`config.mk`:
```
export PLATFORM = ihp-sg13g2
export DESIGN_NAME = toplayici_flat
export DESIGN_NICKNAME = d
export VERILOG_FILES = /design/src/rtl/toplayici_pkg.sv /design/src/rtl/toplayici_if.sv /design/src/rtl/toplayici_lzc.sv /design/src/rtl/toplayici.sv /design/src/flat_wrapper.sv
export SDC_FILE = /design/constraint.sdc
export NUM_CORES = 1
export LEC_CHECK = 0
export CAP_MARGIN = 15
export CORE_UTILIZATION = 48
export DETAILED_ROUTE_END_ITERATION = 16
export DONT_BUFFER_PORTS = 1
export PLACE_DENSITY = 0.63
export SETUP_SLACK_MARGIN = 0.02
export SKIP_CTS_REPAIR_TIMING = 1
export SYNTH_ARGS = -nofsm -noshare
export SYNTH_HDL_FRONTEND = slang
export SYNTH_HIERARCHICAL = 1
export SYNTH_SLANG_ARGS = --single-unit
```
`constraint.sdc`:
```
create_clock -name clk -period 5.44 [get_ports clk]
set_input_delay 0.544 -clock clk [delete_from_list [all_inputs] [get_ports clk]]
set_output_delay 0.544 -clock clk [all_outputs]
set_load 0.005 [all_outputs]
```
`src/rtl/toplayici_pkg.sv`:
```
`default_nettype none
// ============================================================================
//  Package     : fp_paket
//  Description : Shared single-precision floating-point definitions: field
//                widths, special encodings, FSM state and operand class
//                enums, and an unpack/classify helper pair. Also used by the
//                carpici multiplier.
//  Revision    : 1.0 - initial release
// ============================================================================
package fp_paket;

    localparam int EXP_W  = 8;
    localparam int FRAC_W = 23;
    localparam int BIAS   = 127;
    localparam int SIG_W  = FRAC_W + 1;   // significand with hidden bit
    localparam int EXT_W  = SIG_W + 3;    // significand plus guard/round/sticky

    localparam logic [31:0] QNAN    = 32'h7FC0_0000;
    localparam logic [31:0] POS_INF = 32'h7F80_0000;
    localparam logic [31:0] NEG_INF = 32'hFF80_0000;

    typedef enum logic [2:0] {
        ST_IDLE   = 3'd0,
        ST_UNPACK = 3'd1,
        ST_ALIGN  = 3'd2,
        ST_ADD    = 3'd3,
        ST_NORM   = 3'd4,
        ST_ROUND  = 3'd5
    } fp_state_e;

    typedef enum logic [2:0] {
        CLS_ZERO = 3'd0,
        CLS_SUB  = 3'd1,
        CLS_NORM = 3'd2,
        CLS_INF  = 3'd3,
        CLS_NAN  = 3'd4
    } fp_class_e;

    typedef struct packed {
        logic               sign;
        logic [EXP_W-1:0]   expo;
        logic [SIG_W-1:0]   sig;
    } fp_num_t;

    function automatic fp_class_e fp_classify(input logic [31:0] v);
        fp_class_e c;
        if (v[30:23] == 8'hFF)
            c = (v[22:0] != 23'd0) ? CLS_NAN : CLS_INF;
        else if (v[30:23] == 8'h00)
            c = (v[22:0] != 23'd0) ? CLS_SUB : CLS_ZERO;
        else
            c = CLS_NORM;
        return c;
    endfunction

    // Subnormals come out with exponent 1 and hidden bit 0; zero is all-zero.
    function automatic fp_num_t fp_unpack(input logic [31:0] v);
        fp_num_t u;
        u.sign = v[31];
        u.expo = v[30:23];
        u.sig  = {1'b1, v[22:0]};
        if (v[30:23] == 8'h00) begin
            u.expo = (v[22:0] != 23'd0) ? 8'd1 : 8'd0;
            u.sig  = {1'b0, v[22:0]};
        end
        return u;
    endfunction

endpackage
`default_nettype wire

```
`src/rtl/toplayici_if.sv`:
```
`default_nettype none
// ============================================================================
//  Interface   : toplayici_if
//  Description : Start/operand/result handshake bundle of the FP adder.
//                master drives basla/sayi1/sayi2, slave (the adder) returns
//                mesgul/hazir/sonuc.
//  Revision    : 1.0 - initial release
// ============================================================================
interface toplayici_if;
    logic        basla;
    logic [31:0] sayi1;
    logic [31:0] sayi2;
    logic        mesgul;
    logic        hazir;
    logic [31:0] sonuc;

    modport master (output basla, sayi1, sayi2, input  mesgul, hazir, sonuc);
    modport slave  (input  basla, sayi1, sayi2, output mesgul, hazir, sonuc);
endinterface
`default_nettype wire

```
`src/rtl/toplayici_lzc.sv`:
```
`default_nettype none
// ============================================================================
//  Module      : fp_lzc
//  Description : Combinational leading-zero counter. An all-zero input
//                returns WIDTH.
//  Revision    : 1.0 - initial release
// ============================================================================
module fp_lzc #(
    parameter int WIDTH = 28,
    parameter int CNT_W = 5
) (
    input  logic [WIDTH-1:0] i_val,
    output logic [CNT_W-1:0] o_cnt
);
    logic [CNT_W-1:0] w_cnt;
    logic             w_found;

    // Priority scan from the MSB; first set bit fixes the count.
    always_comb begin
        w_cnt   = CNT_W'(WIDTH);
        w_found = 1'b0;
        for (int i = WIDTH - 1; i >= 0; i--) begin
            if (!w_found && i_val[i]) begin
                w_cnt   = CNT_W'(WIDTH - 1 - i);
                w_found = 1'b1;
            end
        end
    end

    assign o_cnt = w_cnt;
endmodule
`default_nettype wire

```
`src/rtl/toplayici.sv`:
```
`default_nettype none
// ============================================================================
//  Module      : toplayici
//  Description : Multi-cycle IEEE-754 single-precision adder. Six-state FSM
//                (IDLE, UNPACK, ALIGN, ADD, NORM, ROUND) with fixed latency:
//                hazir pulses in the cycle after the fifth edge following the
//                accepting edge. Round-to-nearest-even.
//                Build option TOPLAYICI_DENORMAL_EN: keep subnormal inputs
//                and emit subnormal results; otherwise both flush to signed
//                zero.
//  Revision    : 1.0 - initial release
// ============================================================================
module toplayici
    import fp_paket::*;
(
    input  logic        clk,
    input  logic        reset,
    toplayici_if.slave  bus
);
    localparam logic [2:0] c_IDLE   = ST_IDLE;
    localparam logic [2:0] c_UNPACK = ST_UNPACK;
    localparam logic [2:0] c_ALIGN  = ST_ALIGN;
    localparam logic [2:0] c_ADD    = ST_ADD;
    localparam logic [2:0] c_NORM   = ST_NORM;
    localparam logic [2:0] c_ROUND  = ST_ROUND;

    logic [2:0]       r_state;
    logic             r_mesgul;
    logic             r_hazir;
    logic [31:0]      r_sonuc;
    logic [31:0]      r_a;
    logic [31:0]      r_b;

    // UNPACK stage
    fp_num_t          w_ua, w_ub;
    fp_class_e        w_ca, w_cb;
    logic             w_spec;
    logic [31:0]      w_spec_val;
    fp_num_t          r_ua, r_ub;
    logic             r_spec;
    logic [31:0]      r_spec_val;

    // ALIGN stage
    fp_num_t          w_big, w_small;
    logic [7:0]       w_diff;
    logic [EXT_W-1:0] w_sm_ext, w_sm_shift, w_sm_lost, w_sm_aligned;
    logic [EXT_W-1:0] r_big_ext, r_sm_ext;
    logic [7:0]       r_exp;
    logic             r_sign, r_sub, r_zsign;

    // ADD stage
    logic [EXT_W:0]   r_sum;

    // NORM stage
    logic [4:0]       w_lz, w_sh;
    logic [9:0]       w_e_big;
    logic [EXT_W-1:0] w_nm;
    logic [9:0]       w_ne;
    logic             w_nzero, w_nzsign;
    logic [EXT_W-1:0] r_m;
    logic [9:0]       r_e;
    logic             r_zero, r_zs;

    // ROUND stage
    logic             w_up;
    logic [SIG_W:0]   w_kr;
    logic [SIG_W-1:0] w_rsig;
    logic [9:0]       w_re;
    logic [31:0]      w_res;

    // Control FSM: start acceptance, stage sequencing, mesgul/hazir flags.
    // basla is refused during the hazir cycle so back-to-back starts cannot
    // overlap the result pulse.
    always_ff @(posedge clk or negedge reset) begin
        if (!reset) begin
            r_state  <= c_IDLE;
            r_mesgul <= 1'b0;
            r_hazir  <= 1'b0;
            r_sonuc  <= 32'd0;
            r_a      <= 32'd0;
            r_b      <= 32'd0;
        end else begin
            r_hazir <= 1'b0;
            case (r_state)
                c_IDLE: begin
                    if (r_hazir)
                        r_mesgul <= 1'b0;
                    else if (bus.basla) begin
                        r_a      <= bus.sayi1;
                        r_b      <= bus.sayi2;
                        r_mesgul <= 1'b1;
                        r_state  <= c_UNPACK;
                    end
                end
                c_UNPACK: r_state <= c_ALIGN;
                c_ALIGN:  r_state <= c_ADD;
                c_ADD:    r_state <= c_NORM;
                c_NORM:   r_state <= c_ROUND;
                c_ROUND: begin
                    r_sonuc <= w_res;
                    r_hazir <= 1'b1;
                    r_state <= c_IDLE;
                end
                default:  r_state <= c_IDLE;
            endcase
        end
    end

    // Field split and classification; subnormals become signed zero unless
    // denormal support is built in.
    always_comb begin
        w_ua = fp_unpack(r_a);
        w_ub = fp_unpack(r_b);
        w_ca = fp_classify(r_a);
        w_cb = fp_classify(r_b);
`ifndef TOPLAYICI_DENORMAL_EN
        if (w_ca == CLS_SUB) begin
            w_ua.expo = 8'd0;
            w_ua.sig  = '0;
        end
        if (w_cb == CLS_SUB) begin
            w_ub.expo = 8'd0;
            w_ub.sig  = '0;
        end
`endif
    end

    // NaN/infinity results bypass the arithmetic path entirely.
    always_comb begin
        w_spec     = 1'b0;
        w_spec_val = QNAN;
        if (w_ca == CLS_NAN || w_cb == CLS_NAN) begin
            w_spec = 1'b1;
        end else if (w_ca == CLS_INF && w_cb == CLS_INF) begin
            w_spec     = 1'b1;
            w_spec_val = (r_a[31] != r_b[31]) ? QNAN : (r_a[31] ? NEG_INF : POS_INF);
        end else if (w_ca == CLS_INF) begin
            w_spec     = 1'b1;
            w_spec_val = r_a[31] ? NEG_INF : POS_INF;
        end else if (w_cb == CLS_INF) begin
            w_spec     = 1'b1;
            w_spec_val = r_b[31] ? NEG_INF : POS_INF;
        end
    end

    // UNPACK register stage.
    always_ff @(posedge clk or negedge reset) begin
        if (!reset) begin
            r_ua       <= '0;
            r_ub       <= '0;
            r_spec     <= 1'b0;
            r_spec_val <= 32'd0;
        end else if (r_state == c_UNPACK) begin
            r_ua       <= w_ua;
            r_ub       <= w_ub;
            r_spec     <= w_spec;
            r_spec_val <= w_spec_val;
        end
    end

    // Order operands by magnitude and shift the smaller one right, folding
    // every bit shifted past the round position into the sticky bit.
    always_comb begin
        if ({r_ua.expo, r_ua.sig} >= {r_ub.expo, r_ub.sig}) begin
            w_big   = r_ua;
            w_small = r_ub;
        end else begin
            w_big   = r_ub;
            w_small = r_ua;
        end
        w_diff       = w_big.expo - w_small.expo;
        w_sm_ext     = {w_small.sig, 3'b000};
        w_sm_shift   = w_sm_ext >> w_diff;
        w_sm_lost    = w_sm_ext & ~({EXT_W{1'b1}} << w_diff);
        w_sm_aligned = {w_sm_shift[EXT_W-1:1], w_sm_shift[0] | (|w_sm_lost)};
    end

    // ALIGN register stage; an exact-zero sum takes +0 for unlike signs.
    always_ff @(posedge clk or negedge reset) begin
        if (!reset) begin
            r_big_ext <= '0;
            r_sm_ext  <= '0;
            r_exp     <= 8'd0;
            r_sign    <= 1'b0;
            r_sub     <= 1'b0;
            r_zsign   <= 1'b0;
        end else if (r_state == c_ALIGN) begin
            r_big_ext <= {w_big.sig, 3'b000};
            r_sm_ext  <= w_sm_aligned;
            r_exp     <= w_big.expo;
            r_sign    <= w_big.sign;
            r_sub     <= r_ua.sign ^ r_ub.sign;
            r_zsign   <= r_ua.sign & r_ub.sign;
        end
    end

    // Magnitude add or subtract (larger minus smaller, never negative).
    always_ff @(posedge clk or negedge reset) begin
        if (!reset)
            r_sum <= '0;
        else if (r_state == c_ADD)
            r_sum <= r_sub ? ({1'b0, r_big_ext} - {1'b0, r_sm_ext})
                           : ({1'b0, r_big_ext} + {1'b0, r_sm_ext});
    end

    fp_lzc #(.WIDTH(EXT_W + 1), .CNT_W(5)) u_lzc (
        .i_val (r_sum),
        .o_cnt (w_lz)
    );

    assign w_sh    = w_lz - 5'd1;
    assign w_e_big = {2'b00, r_exp};

    // Normalise so the leading one sits at the hidden-bit position. A left
    // shift that would push the exponent below 1 is clamped (subnormal) or
    // flushed to signed zero, depending on the build.
    always_comb begin
        w_nm     = r_sum[EXT_W-1:0];
        w_ne     = w_e_big;
        w_nzero  = 1'b0;
        w_nzsign = r_zsign;
        if (r_sum == '0) begin
            w_nzero = 1'b1;
        end else if (r_sum[EXT_W]) begin
            w_nm = {r_sum[EXT_W:2], r_sum[1] | r_sum[0]};
            w_ne = w_e_big + 10'd1;
        end else if ({5'd0, w_sh} >= w_e_big) begin
`ifdef TOPLAYICI_DENORMAL_EN
            w_nm = r_sum[EXT_W-1:0] << (w_e_big[4:0] - 5'd1);
            w_ne = 10'd1;
`else
            w_nzero  = 1'b1;
            w_nzsign = r_sign;
`endif
        end else begin
            w_nm = r_sum[EXT_W-1:0] << w_sh;
            w_ne = w_e_big - {5'd0, w_sh};
        end
    end

    // NORM register stage.
    always_ff @(posedge clk or negedge reset) begin
        if (!reset) begin
            r_m    <= '0;
            r_e    <= 10'd0;
            r_zero <= 1'b0;
            r_zs   <= 1'b0;
        end else if (r_state == c_NORM) begin
            r_m    <= w_nm;
            r_e    <= w_ne;
            r_zero <= w_nzero;
            r_zs   <= w_nzsign;
        end
    end

    // Round to nearest even, renormalise on carry, saturate to infinity and
    // pick the final encoding. A clear hidden bit encodes exponent field 0.
    always_comb begin
        w_up = r_m[2] & (r_m[1] | r_m[0] | r_m[3]);
        w_kr = {1'b0, r_m[EXT_W-1:3]} + {{SIG_W{1'b0}}, w_up};
        if (w_kr[SIG_W]) begin
            w_rsig = w_kr[SIG_W:1];
            w_re   = r_e + 10'd1;
        end else begin
            w_rsig = w_kr[SIG_W-1:0];
            w_re   = r_e;
        end
        if (r_spec)
            w_res = r_spec_val;
        else if (r_zero)
            w_res = {r_zs, 31'd0};
        else if (w_re >= 10'd255)
            w_res = r_sign ? NEG_INF : POS_INF;
        else
            w_res = {r_sign, (w_rsig[SIG_W-1] ? w_re[7:0] : 8'd0), w_rsig[FRAC_W-1:0]};
    end

    assign bus.mesgul = r_mesgul;
    assign bus.hazir  = r_hazir;
    assign bus.sonuc  = r_sonuc;

endmodule
`default_nettype wire

```
`src/flat_wrapper.sv`:
```
// flat-port wrapper written by rule: the top's interface ports become plain ports
module toplayici_flat import fp_paket::*;
  (clk, reset, bus_basla, bus_sayi1, bus_sayi2, bus_mesgul, bus_hazir, bus_sonuc);
  toplayici_if bus_i ();
  input  logic clk;
  input  logic reset;
  input wire logic [$bits(bus_i.basla)-1:0] bus_basla;
  input wire logic [$bits(bus_i.sayi1)-1:0] bus_sayi1;
  input wire logic [$bits(bus_i.sayi2)-1:0] bus_sayi2;
  output wire logic [$bits(bus_i.mesgul)-1:0] bus_mesgul;
  output wire logic [$bits(bus_i.hazir)-1:0] bus_hazir;
  output wire logic [$bits(bus_i.sonuc)-1:0] bus_sonuc;
  assign bus_i.basla = bus_basla;
  assign bus_i.sayi1 = bus_sayi1;
  assign bus_i.sayi2 = bus_sayi2;
  assign bus_mesgul = bus_i.mesgul;
  assign bus_hazir = bus_i.hazir;
  assign bus_sonuc = bus_i.sonuc;
  toplayici u_core (.clk(clk), .reset(reset), .bus(bus_i));
endmodule
```
==> impl_results.html, run 1 <==
<table>
<tr><th>Metric</th><th>Value</th></tr>
<tr><th colspan="2">Yosys</th></tr>
<tr><td>Mean cell area of the mapped netlist</td><td>14.8 um^2</td></tr>
<tr><td>Cell variety after synth</td><td>42</td></tr>
<tr><td>Portion of the post-synthesis area used by sequential elements</td><td>37.1%</td></tr>
<tr><td>Ys Warns</td><td>5</td></tr>
<tr><td>Count of state elements after synthesis</td><td>299</td></tr>
<tr><td>Syn_nets</td><td>2742</td></tr>
<tr><td>Cells after Synth</td><td>2675</td></tr>
<tr><td>Area of the mapped netlist</td><td>39500 um^2</td></tr>
<tr><th colspan="2">Detailed routing</th></tr>
<tr><td>Detailed router's first-iteration violation count</td><td>1334</td></tr>
<tr><td>DR pass1 iterations</td><td>5</td></tr>
<tr><td>Metal4 routed WL</td><td>4450 um</td></tr>
<tr><td>Routed Wire Length</td><td>78400 um</td></tr>
<tr><td>Per-cell routed wire length</td><td>30.3 um</td></tr>
<tr><td>Amount of wire on Metal3 after detailed routing</td><td>34200 um</td></tr>
<tr><td>Detail Route Antenna Nets</td><td>0</td></tr>
<tr><td>Total via count in the routed design</td><td>18700</td></tr>
<tr><td>Number of DRC violations after detailed routing</td><td>0</td></tr>
<tr><td>Metal2 wire length</td><td>39700 um</td></tr>
<tr><td>Average via count per standard cell</td><td>7.22</td></tr>
<tr><th colspan="2">Floorplanning</th></tr>
<tr><td>Area enclosed by the die boundary</td><td>104000 um^2</td></tr>
<tr><td>Well tap count</td><td>0</td></tr>
<tr><td>Initial Utilization</td><td>48.7%</td></tr>
<tr><td>Placeable core area</td><td>81200 um^2</td></tr>
<tr><td>Die height</td><td>322 um</td></tr>
<tr><td>Die W</td><td>322 um</td></tr>
<tr><td>Number of placed I/O pins</td><td>101</td></tr>
<tr><td>Num rows</td><td>75</td></tr>
<tr><th colspan="2">Layout</th></tr>
<tr><td>Register area</td><td>14600 um^2</td></tr>
<tr><td>Total of fill cells in the finished design</td><td>4746</td></tr>
<tr><td>Number of non-filler instances in the completed layout</td><td>2586</td></tr>
<tr><td>Count of nets after finishing</td><td>2652</td></tr>
<tr><td>Area overhead of the layout relative to synthesis</td><td>1.66%</td></tr>
<tr><td>Number of diodes added for antenna fixing</td><td>0</td></tr>
<tr><td>Post-route standard cell area excluding fillers</td><td>40200 um^2</td></tr>
<tr><td>Proportion of layout cells with a drive suffix above 1</td><td>3.02%</td></tr>
<tr><td>Area used by multi-input combinational logic</td><td>21100 um^2</td></tr>
<tr><th colspan="2">Timing</th></tr>
<tr><td>Number of max-fanout violations in the final report</td><td>0</td></tr>
<tr><td>RSZ-0062 raised after global routing</td><td>false</td></tr>
<tr><td>Upper clock frequency limit</td><td>0.246 GHz</td></tr>
<tr><td>Actual transition at the worst max-transition pin</td><td>626 ps</td></tr>
<tr><td>Ratio of final minimum period to clock period</td><td>74.8%</td></tr>
<tr><td>Smallest setup slack after layout</td><td>1370 ps</td></tr>
<tr><td>Setup TNS</td><td>0 ps</td></tr>
<tr><td>Worst slew margin relative to its limit</td><td>75.0%</td></tr>
<tr><td>Final count of negative-setup-slack endpoints</td><td>0</td></tr>
<tr><td>Clk_skew</td><td>10.4 ps</td></tr>
<tr><td>Endpoints failing hold</td><td>0</td></tr>
<tr><td>Count of pins over their slew limit</td><td>0</td></tr>
<tr><td>Shortest clock period the worst path allows after layout</td><td>4070 ps</td></tr>
<tr><th colspan="2">Clock tree</th></tr>
<tr><td>Number of clock buffers inserted by TritonCTS</td><td>47</td></tr>
<tr><td>TritonCTS clock tree</td><td>built</td></tr>
<tr><td>Clk sink count</td><td>299</td></tr>
<tr><td>CTS HTree Levels</td><td>3</td></tr>
<tr><td>Clock input transition at the sequential cells of the worst setup and hold paths</td><td>30 ps</td></tr>
<tr><td>Bufs on Longest Clock Path</td><td>3</td></tr>
<tr><td>Insertion delay of the later-clocked pin in the worst-skew pair</td><td>280 ps</td></tr>
<tr><td>Clock root buffer</td><td>buf_16</td></tr>
<tr><th colspan="2">Worst setup path</th></tr>
<tr><td>WS Path Type</td><td>flop to flop</td></tr>
<tr><td>Max Fanout on Critical Path</td><td>8</td></tr>
<tr><td>Data arrival time of the worst path</td><td>4210 ps</td></tr>
<tr><td>Required time at the endpoint of the critical path</td><td>5580 ps</td></tr>
<tr><td>Kind of end point of the critical path</td><td>flop</td></tr>
<tr><td>Sort of element at the start of the critical path</td><td>flop</td></tr>
<tr><th colspan="2">Run</th></tr>
<tr><td>Number of max-capacitance violations reported</td><td>0</td></tr>
<tr><th colspan="2">Placed design</th></tr>
<tr><td>PortBufs</td><td>0</td></tr>
<tr><td>Worst slack, placed</td><td>1430 ps</td></tr>
<tr><td>HPWL after detailed placement</td><td>61500 um</td></tr>
<tr><td>Placed Instances</td><td>2536</td></tr>
<tr><td>Area post-placement</td><td>37900 um^2</td></tr>
<tr><td>Final estimated routing congestion in global placement</td><td>0.522</td></tr>
<tr><th colspan="2">Min path</th></tr>
<tr><td>Hold crit path type</td><td>flop to flop</td></tr>
<tr><th colspan="2">Global route</th></tr>
<tr><td>Antenna violations before repair</td><td>0</td></tr>
<tr><td>All-layer global routing usage</td><td>9.68%</td></tr>
<tr><td>Remaining Overflow, GRT</td><td>0</td></tr>
<tr><td>Number of global-route vias before repair</td><td>18300</td></tr>
<tr><td>First-pass GRT wire length</td><td>122000 um</td></tr>
<tr><td>Maximum number of pins on one net before global-route repair</td><td>300</td></tr>
<tr><th colspan="2">Outcome</th></tr>
<tr><td>Result of the run</td><td>completed</td></tr>
</table>
-- layer usage --
layer / global-route usage [%] / vias up / part of all wire [%]
Metal5: 0 / - / 0
Metal4: 0.324 / 0 / 5.7
Metal3: 15.3 / 651 / 44
Metal2: 23.9 / 8758 / 51
Metal1: - / 9261 / -
-- worst paths after layout --
path	depth (start not counted)	end	from	slack, ps
max	20	u_core/r_sm_ext[0]	u_core/r_ub[25]	1370
min	1	u_core/r_spec_val[30]	u_core/r_spec_val[30]	280
max reg2reg	20	u_core/r_sm_ext[0]	u_core/r_ub[25]	1370
min reg2reg	1	u_core/r_spec_val[30]	u_core/r_spec_val[30]	280
max in group asynchronous	0	u_core/bus.sonuc[12]	reset	4700
min in group asynchronous	0	u_core/r_b[6]	reset	410
-- layout by cell type (no fill, tap or decap), types with 2 or more instances in the layout --
cell type    n
nand3_1     72
nand2_1    250
nor4_2       8
nor3_2       2
dfrbpq_1   299
and3_2       3
nand3b_1    16
inv_1      118
nor2_2       6
a21o_1      26
nand2b_1    80
nor3_1      81
a221oi_1    46
o21ai_1    265
nand4_1     20
nor2_1     171
and4_1      11
and2_1      52
or4_1        8
and3_1      12
or2_1       23
mux4_1      25
a22oi_1     82
buf_16      50
buf_1      214
a21oi_2      2
nor4_1      53
nor2b_1     55
mux2_1     244
xor2_1      41
a21oi_1    169
or3_1       10
xnor2_1     65
-- worst max-delay path: stages (launching register included) --
cell and delay, ps:
dfrbpq_1 240, xor2_1 150, nor4_2 150, and4_1 220
nand4_1 190, a221oi_1 440, or3_2 270, buf_1 190
buf_1 230, buf_1 190, buf_1 210, buf_1 220
buf_1 220, mux2_1 220, mux2_1 150, mux2_1 120
a221oi_1 130, nor3_1 70, o21ai_1 90, and4_1 170
a22oi_1 60
-- final cells by class --
type                       instances  share of cell area (%)
timing repair buffer             214                    3.87
sequential                       299                    36.5
multi-input combinational       1904                    52.4
inverter                         119                    1.62
clock buffer                      50                    5.64
-- metrics by stage --
step	util [%]	hold WS [ps]
6_report	49.5	277
5_1_grt	49.5	292
4_1_cts	49.5	282
3_5_place_dp	46.7	275
3_3_place_gp	46.7	272
2_1_floorplan	-	262
-- flip-flops by register name, summed over array words and instances (netlist names), 3 cells and up --
| signal | count |
|---|---|
| u_core/r_e | 9 |
| u_core/r_state | 3 |
| u_core/r_b | 32 |
| u_core/r_exp | 8 |
| u_core/r_spec_val | 3 |
| u_core/r_m | 27 |
| u_core/r_sum | 28 |
| u_core/r_a | 32 |
| u_core/bus.sonuc | 32 |
| u_core/r_sm_ext | 27 |
| u_core/r_ub | 33 |
| u_core/r_big_ext | 24 |
| u_core/r_ua | 33 |
-- cells in the mapped netlist (all sizes together) --
library cell	number	area (um^2)
buf	353	3160
dfrbpq	299	14600
o21ai	265	2400
nand2	251	1830
mux2	244	4430
nor2	177	1310
a21oi	171	1560
inv	119	650
nor3	83	767
a22oi	82	890
nand2b	81	740
nand3	72	653
xnor2	65	943
nor4	61	751
nor2b	55	499
and2	53	483
a221oi	46	668
xor2	41	595
a21o	26	330
mux4	25	953
or2	24	220
nand4	20	218
nand3b	16	203
and3	15	191
and4	12	176
or3	11	142
or4	8	116
-- logic make-up (layout without fill, tap and decap cells) --
kind of cell / count (synthesis) / count (layout) / share of synthesized area (%)
buffers and inverters: 472 / 383 / 9.65
muxes: 269 / 269 / 13.6
DFF: 299 / 299 / 37.1
AOI/OAI and AO/OA: 590 / 590 / 14.8
xor gates and xnor gates: 106 / 106 / 3.89
and+or+nand+nor: 939 / 939 / 21.0
Power of run 1 is left out: the tool's default activity adds up to more than one toggle a clock period on the data nets, which glitch-free logic cannot reach.
==> run 2: changes to the inputs <==
==> constraint.sdc (replaced) <==
create_clock -name clk -period 4.1 [get_ports clk]
set_input_delay 0.41 -clock clk [delete_from_list [all_inputs] [get_ports clk]]
set_output_delay 0.41 -clock clk [all_outputs]
set_load 0.005 [all_outputs]
==> run 2 against run 1 <==
Compared with the run above:
- core utilization up 0.089 points
- worst hold slack worse by 16 ps
- first-iteration DRC count down 2.9%
- fmax up 9.4%
- routed wire length up 0.68%
- clock skew down 0.51 ps
- setup slack worse by 990 ps
- final cell count up 0.23%
- global-route usage up 0.075 points
- final area up 0.18%
- largest cell class unchanged
==> impl_results.html, run 2 (synthesis gave the netlist of run 1 again) <==
<table>
<tr><th>Metric</th><th>Value</th></tr>
<tr><th colspan="2">Floorplanning</th></tr>
<tr><td>Die height</td><td>322 um</td></tr>
<tr><td>Initial Utilization</td><td>48.7%</td></tr>
<tr><td>Num rows</td><td>75</td></tr>
<tr><td>Number of placed I/O pins</td><td>101</td></tr>
<tr><td>Well tap count</td><td>0</td></tr>
<tr><td>Area enclosed by the die boundary</td><td>104000 um^2</td></tr>
<tr><td>Placeable core area</td><td>81200 um^2</td></tr>
<tr><td>Die W</td><td>322 um</td></tr>
<tr><th colspan="2">Layout</th></tr>
<tr><td>Commonest non-fill, non-tap cell in the layout</td><td>dfrbpq_1</td></tr>
<tr><td>Number of diodes added for antenna fixing</td><td>0</td></tr>
<tr><td>Proportion of layout cells with a drive suffix above 1</td><td>3.20%</td></tr>
<tr><td>Top Registers</td><td>u_core/r_ua (33), u_core/r_ub (33)</td></tr>
<tr><td>Highest-count cells in the layout ignoring fill and taps</td><td>299 x dfrbpq_1, 265 x o21ai_1, 250 x nand2_1, 244 x mux2_1, 215 x buf_1</td></tr>
<tr><td>Count of nets after finishing</td><td>2658</td></tr>
<tr><td>Number of non-filler instances in the completed layout</td><td>2592</td></tr>
<tr><td>Area overhead of the layout relative to synthesis</td><td>1.85%</td></tr>
<tr><td>Total of fill cells in the finished design</td><td>4670</td></tr>
<tr><th colspan="2">Worst setup path</th></tr>
<tr><td>Critical Path, Cell by Cell</td><td>xor2_1 &gt; nor4_2 &gt; and4_1 &gt; nand4_1 &gt; a221oi_1 &gt; or3_2 &gt; buf_1 &gt; buf_1 &gt; buf_1 &gt; buf_1 &gt; mux2_1 &gt; mux2_1 &gt; mux2_1 &gt; a221oi_1 &gt; nor3_1 &gt; o21ai_1 &gt; and4_1 &gt; a22oi_1</td></tr>
<tr><td>Max Fanout on Critical Path</td><td>8</td></tr>
<tr><td>Kind of end point of the critical path</td><td>flop</td></tr>
<tr><td>Launch instance of the worst register-to-register path</td><td>u_core/r_ub[25]</td></tr>
<tr><td>CP max-delay cell</td><td>a221oi_1</td></tr>
<tr><td>Data arrival time of the worst path</td><td>3860 ps</td></tr>
<tr><td>Required time at the endpoint of the critical path</td><td>4240 ps</td></tr>
<tr><td>Sort of element at the start of the critical path</td><td>flop</td></tr>
<tr><td>Kind of cell with the highest combined delay on the critical path</td><td>simple AND/OR/NAND/NOR gates</td></tr>
<tr><td>Slowest cell delay on critical path</td><td>440 ps</td></tr>
<tr><td>Minimum setup slack among reg-to-reg paths</td><td>380 ps</td></tr>
<tr><td>WS Path Type</td><td>flop to flop</td></tr>
<tr><td>Dominant cell type by count on the critical path</td><td>buf_1</td></tr>
<tr><td>WP buf/inv</td><td>4</td></tr>
<tr><td>R2R cell count</td><td>18</td></tr>
<tr><td>R2r endpoint</td><td>u_core/r_sm_ext[0]</td></tr>
<tr><th colspan="2">Global route</th></tr>
<tr><td>GRT Metal4 Usage</td><td>0.373%</td></tr>
<tr><td>First-pass GRT wire length</td><td>123000 um</td></tr>
<tr><td>Antenna violations before repair</td><td>0</td></tr>
<tr><td>All-layer global routing usage</td><td>9.76%</td></tr>
<tr><td>Number of global-route vias before repair</td><td>18200</td></tr>
<tr><td>Metal3 usage</td><td>15.4%</td></tr>
<tr><td>GRT busiest layer</td><td>Metal2</td></tr>
<tr><td>Remaining Overflow, GRT</td><td>0</td></tr>
<tr><td>Maximum number of pins on one net before global-route repair</td><td>300</td></tr>
<tr><td>Metal2 Resource Use GR</td><td>24.1%</td></tr>
<tr><th colspan="2">Timing</th></tr>
<tr><td>Number of max-fanout violations in the final report</td><td>0</td></tr>
<tr><td>Actual transition at the worst max-transition pin</td><td>610 ps</td></tr>
<tr><td>Shortest clock period the worst path allows after layout</td><td>3720 ps</td></tr>
<tr><td>Clk_skew</td><td>9.93 ps</td></tr>
<tr><td>Count of pins over their slew limit</td><td>0</td></tr>
<tr><td>Final count of negative-setup-slack endpoints</td><td>0</td></tr>
<tr><td>RSZ-0062 raised after global routing</td><td>false</td></tr>
<tr><td>Ratio of final minimum period to clock period</td><td>90.8%</td></tr>
<tr><td>Setup TNS</td><td>0 ps</td></tr>
<tr><td>Worst hold slack across all endpoints</td><td>260 ps</td></tr>
<tr><td>Upper clock frequency limit</td><td>0.269 GHz</td></tr>
<tr><td>Worst slew margin relative to its limit</td><td>75.7%</td></tr>
<tr><td>Endpoints failing hold</td><td>0</td></tr>
<tr><td>Smallest setup slack after layout</td><td>379 ps</td></tr>
<tr><th colspan="2">Outcome</th></tr>
<tr><td>Result of the run</td><td>completed</td></tr>
<tr><th colspan="2">Placed design</th></tr>
<tr><td>Worst slack, placed</td><td>436 ps</td></tr>
<tr><td>Placed Instances</td><td>2542</td></tr>
<tr><td>HPWL after detailed placement</td><td>61800 um</td></tr>
<tr><td>Final estimated routing congestion in global placement</td><td>0.533</td></tr>
<tr><td>PortBufs</td><td>0</td></tr>
<tr><th colspan="2">Clock tree</th></tr>
<tr><td>Clock root buffer</td><td>buf_16</td></tr>
<tr><td>TritonCTS clock tree</td><td>built</td></tr>
<tr><td>CTS HTree Levels</td><td>3</td></tr>
<tr><td>Insertion delay of the later-clocked pin in the worst-skew pair</td><td>280 ps</td></tr>
<tr><td>Clock input transition at the sequential cells of the worst setup and hold paths</td><td>20 ps</td></tr>
<tr><td>Clk sink count</td><td>299</td></tr>
<tr><td>Number of clock buffers inserted by TritonCTS</td><td>47</td></tr>
<tr><td>Bufs on Longest Clock Path</td><td>3</td></tr>
<tr><th colspan="2">Detailed routing</th></tr>
<tr><td>Number of DRC violations after detailed routing</td><td>0</td></tr>
<tr><td>Detail Route Antenna Nets</td><td>0</td></tr>
<tr><td>Routed Wire Length</td><td>78900 um</td></tr>
<tr><td>Per-cell routed wire length</td><td>30.4 um</td></tr>
<tr><td>Detailed router's first-iteration violation count</td><td>1295</td></tr>
<tr><td>Average via count per standard cell</td><td>7.17</td></tr>
<tr><td>DR pass1 iterations</td><td>6</td></tr>
<tr><td>Total via count in the routed design</td><td>18600</td></tr>
<tr><th colspan="2">Run</th></tr>
<tr><td>Number of max-capacitance violations reported</td><td>0</td></tr>
<tr><th colspan="2">Min path</th></tr>
<tr><td>Hold-critical path endpoint</td><td>u_core/bus.mesgul</td></tr>
<tr><td>Hold crit path type</td><td>input pin to flop</td></tr>
<tr><td>Source of the worst hold timing path</td><td>bus_basla</td></tr>
<tr><td>Hold-critical path depth</td><td>2</td></tr>
</table>
==> run 2: final cells by class <==
cell class	count	area (um^2)	share of cell area (%)
clock buffer	50	2270	5.63
inverter	119	650	1.61
timing repair buffer	220	1630	4.04
sequential	299	14600	36.4
multi-input combinational	1904	21100	52.3
==> run 2: routing by layer <==
| metal | up-vias | wire, um |
|---|---|---|
| Metal1 | 9263 | - |
| Metal2 | 8704 | 40100 |
| Metal3 | 602 | 34700 |
| Metal4 | 4 | 4160 |
| Metal5 | - | 16 |
==> run 2: worst max-delay path by stage <==
stage,startpoint,endpoint,slack (ps),cells past startpoint
5_1_grt,u_core/r_ub[25],u_core/r_sm_ext[0],70,18
2_1_floorplan,u_core/r_m[2],u_core/bus.sonuc[29],1460,20
4_1_cts,u_core/r_ub[25],u_core/r_sm_ext[0],400,18
6_report,u_core/r_ub[25],u_core/r_sm_ext[0],380,18
3_3_place_gp,u_core/r_ua[31],u_core/r_sm_ext[0],540,18
3_5_place_dp,u_core/r_ub[25],u_core/r_sm_ext[0],440,18
==> run 2: stage by stage <==
stage          util (%)  area (um^2)
2_1_floorplan         -        39500
3_3_place_gp       46.8        38000
3_5_place_dp       46.8        38000
4_1_cts            49.6        40300
5_1_grt            49.6        40300
6_report           49.6        40300
Power of run 2 is left out for the same reason.
==> run 3: changes to the inputs <==
--- a/config.mk
+++ b/config.mk
@@ -6,6 +6,7 @@
 export NUM_CORES = 1
 export LEC_CHECK = 0
 export CAP_MARGIN = 15
+export CORE_MARGIN = 20
 export CORE_UTILIZATION = 48
 export DETAILED_ROUTE_END_ITERATION = 16
 export DONT_BUFFER_PORTS = 1
==> run 3 against run 2 <==
Compared with the run above:
- flip-flop and latch count is the same
- non-clock buffer count is 3 higher
- fmax up 4.7%
- clock-buffer cell count is the same
- routed wire length hardly changed
- first-iteration DRC count rose by 6.7%
- core utilization about the same
==> impl_results.html, run 3 (synthesis gave the netlist of run 1 again) <==
<table>
<tr><th>Metric</th><th>Value</th></tr>
<tr><th colspan="2">Outcome</th></tr>
<tr><td>Result of the run</td><td>completed</td></tr>
<tr><th colspan="2">Layout</th></tr>
<tr><td>Highest-count cells in the layout ignoring fill and taps</td><td>299 x dfrbpq_1, 265 x o21ai_1, 250 x nand2_1, 244 x mux2_1, 217 x buf_1</td></tr>
<tr><td>Number of diodes added for antenna fixing</td><td>0</td></tr>
<tr><td>Top Registers</td><td>u_core/r_ua (33), u_core/r_ub (33)</td></tr>
<tr><td>Total of fill cells in the finished design</td><td>4712</td></tr>
<tr><td>Commonest non-fill, non-tap cell in the layout</td><td>dfrbpq_1</td></tr>
<tr><td>Area overhead of the layout relative to synthesis</td><td>1.85%</td></tr>
<tr><td>Final standard cell utilization of the core</td><td>49.6%</td></tr>
<tr><td>Count of nets after finishing</td><td>2661</td></tr>
<tr><td>Proportion of layout cells with a drive suffix above 1</td><td>3.24%</td></tr>
<tr><th colspan="2">Timing</th></tr>
<tr><td>RSZ-0062 raised after global routing</td><td>false</td></tr>
<tr><td>Upper clock frequency limit</td><td>0.281 GHz</td></tr>
<tr><td>Count of pins over their slew limit</td><td>0</td></tr>
<tr><td>Clk_skew</td><td>8.78 ps</td></tr>
<tr><td>Number of max-fanout violations in the final report</td><td>0</td></tr>
<tr><td>Actual transition at the worst max-transition pin</td><td>724 ps</td></tr>
<tr><td>Endpoints failing hold</td><td>0</td></tr>
<tr><td>Ratio of final minimum period to clock period</td><td>86.7%</td></tr>
<tr><td>Final count of negative-setup-slack endpoints</td><td>0</td></tr>
<tr><td>Setup TNS</td><td>0 ps</td></tr>
<tr><td>Worst slew margin relative to its limit</td><td>71.1%</td></tr>
<tr><td>Worst hold slack across all endpoints</td><td>263 ps</td></tr>
<tr><td>Shortest clock period the worst path allows after layout</td><td>3550 ps</td></tr>
<tr><th colspan="2">Detailed routing</th></tr>
<tr><td>Number of DRC violations after detailed routing</td><td>0</td></tr>
<tr><td>Per-cell routed wire length</td><td>30.4 um</td></tr>
<tr><td>DR pass1 iterations</td><td>5</td></tr>
<tr><td>Total via count in the routed design</td><td>18700</td></tr>
<tr><td>Routed Wire Length</td><td>79000 um</td></tr>
<tr><td>Detailed router's first-iteration violation count</td><td>1382</td></tr>
<tr><td>Average via count per standard cell</td><td>7.20</td></tr>
<tr><td>Detail Route Antenna Nets</td><td>0</td></tr>
<tr><th colspan="2">Worst setup path</th></tr>
<tr><td>Required time at the endpoint of the critical path</td><td>4250 ps</td></tr>
<tr><td>WS Path Type</td><td>flop to flop</td></tr>
<tr><td>Sort of element at the start of the critical path</td><td>flop</td></tr>
<tr><td>R2R cell count</td><td>22</td></tr>
<tr><td>Slowest cell delay on critical path</td><td>240 ps</td></tr>
<tr><td>Data arrival time of the worst path</td><td>3700 ps</td></tr>
<tr><td>Critical Path, Cell by Cell</td><td>buf_1 &gt; nor2_1 &gt; o21ai_1 &gt; a21oi_1 &gt; o21ai_1 &gt; nand3_1 &gt; buf_1 &gt; nor3_1 &gt; nor2b_1 &gt; xor2_1 &gt; buf_1 &gt; xnor2_1 &gt; nand2b_1 &gt; a21oi_1 &gt; buf_1 &gt; buf_1 &gt; buf_1 &gt; nor4_1 &gt; a21oi_1 &gt; nor2_1 &gt; a21oi_1 &gt; o21ai_1</td></tr>
<tr><td>Max Fanout on Critical Path</td><td>8</td></tr>
<tr><td>CP max-delay cell</td><td>nor3_1</td></tr>
<tr><td>Kind of end point of the critical path</td><td>flop</td></tr>
<tr><td>Dominant cell type by count on the critical path</td><td>buf_1</td></tr>
<tr><th colspan="2">Floorplanning</th></tr>
<tr><td>Die height</td><td>327 um</td></tr>
<tr><td>Well tap count</td><td>0</td></tr>
<tr><td>Initial Utilization</td><td>48.7%</td></tr>
<tr><td>Num rows</td><td>75</td></tr>
<tr><td>Number of placed I/O pins</td><td>101</td></tr>
<tr><td>Area enclosed by the die boundary</td><td>107000 um^2</td></tr>
<tr><td>Die W</td><td>327 um</td></tr>
<tr><td>Placeable core area</td><td>81200 um^2</td></tr>
<tr><th colspan="2">Global route</th></tr>
<tr><td>Remaining Overflow, GRT</td><td>0</td></tr>
<tr><td>First-pass GRT wire length</td><td>122000 um</td></tr>
<tr><td>Antenna violations before repair</td><td>0</td></tr>
<tr><td>All-layer global routing usage</td><td>9.38%</td></tr>
<tr><td>Number of global-route vias before repair</td><td>18400</td></tr>
<tr><td>Maximum number of pins on one net before global-route repair</td><td>300</td></tr>
<tr><th colspan="2">Clock tree</th></tr>
<tr><td>Clock root buffer</td><td>buf_16</td></tr>
<tr><td>Insertion delay of the later-clocked pin in the worst-skew pair</td><td>270 ps</td></tr>
<tr><td>Bufs on Longest Clock Path</td><td>3</td></tr>
<tr><td>CTS HTree Levels</td><td>3</td></tr>
<tr><td>Clock input transition at the sequential cells of the worst setup and hold paths</td><td>20 ps</td></tr>
<tr><td>TritonCTS clock tree</td><td>built</td></tr>
<tr><td>Number of clock buffers inserted by TritonCTS</td><td>47</td></tr>
<tr><td>Clk sink count</td><td>299</td></tr>
<tr><th colspan="2">Min path</th></tr>
<tr><td>Hold crit path type</td><td>input pin to flop</td></tr>
<tr><td>Hold-critical path depth</td><td>2</td></tr>
<tr><th colspan="2">Placed design</th></tr>
<tr><td>Final estimated routing congestion in global placement</td><td>0.521</td></tr>
<tr><td>HPWL after detailed placement</td><td>61700 um</td></tr>
<tr><td>PortBufs</td><td>0</td></tr>
<tr><th colspan="2">Run</th></tr>
<tr><td>Number of max-capacitance violations reported</td><td>0</td></tr>
</table>
run 3: cell types whose count changed in the layout (fill, tap and decap cells not counted):
| cell | before | now |
|---|---|---|
| buf_1 | 215 | 217 |
| buf_2 | 3 | 6 |
| buf_4 | 1 | 0 |
| buf_8 | 1 | 0 |
run 3: final timing paths:
| path | startpoint | slack, ps | endpoint |
|---|---|---|---|
| worst max register to register | u_core/r_sum[5] | 550 | u_core/r_m[12] |
| worst min register to register | u_core/r_spec_val[30] | 280 | u_core/r_spec_val[30] |
| min in group asynchronous | reset | 280 | u_core/r_b[2] |
| max in group asynchronous | reset | 3280 | u_core/r_sum[24] |
| worst min-delay path | bus_basla | 260 | u_core/bus.mesgul |
| worst max-delay path | u_core/r_sum[5] | 550 | u_core/r_m[12] |
run 3: metal layers:
layer / vias to the layer above / GRT usage (%) / routed length [um]
Metal1: 9265 / - / -
Metal2: 8820 / 23.2 / 40200
Metal3: 586 / 14.8 / 34800
Metal4: 8 / 0.378 / 3940
Metal5: - / 0 / 56
run 3: cell type report:
type / count / area, um^2 / share of cell area (%)
flip-flops and latches: 299 / 14600 / 36.4
repair buffers: 223 / 1630 / 4.05
clock buffers: 50 / 2270 / 5.63
inverters: 119 / 650 / 1.61
multi-input cells: 1904 / 21100 / 52.3
run 3: critical path: cells and delay by family, from the launching register on:
family / cells / cell delay, ps
DFF: 1 / 230
AOI/OAI and AO/OA: 7 / 700
xor gates and xnor gates: 2 / 340
buffers and inverters: 6 / 1210
and+or+nand+nor: 7 / 950
run 3: metrics by stage:
step | instances | instance area, um^2 | setup slack [ps]
after floorplan | 2675 | 39500 | 1460
after global placement | 2543 | 38000 | 401
after detailed placement | 2543 | 38000 | 363
after CTS | 2593 | 40200 | 361
after global routing | 2595 | 40300 | 211
final | 2595 | 40300 | 547
Power of run 3 is left out for the same reason.
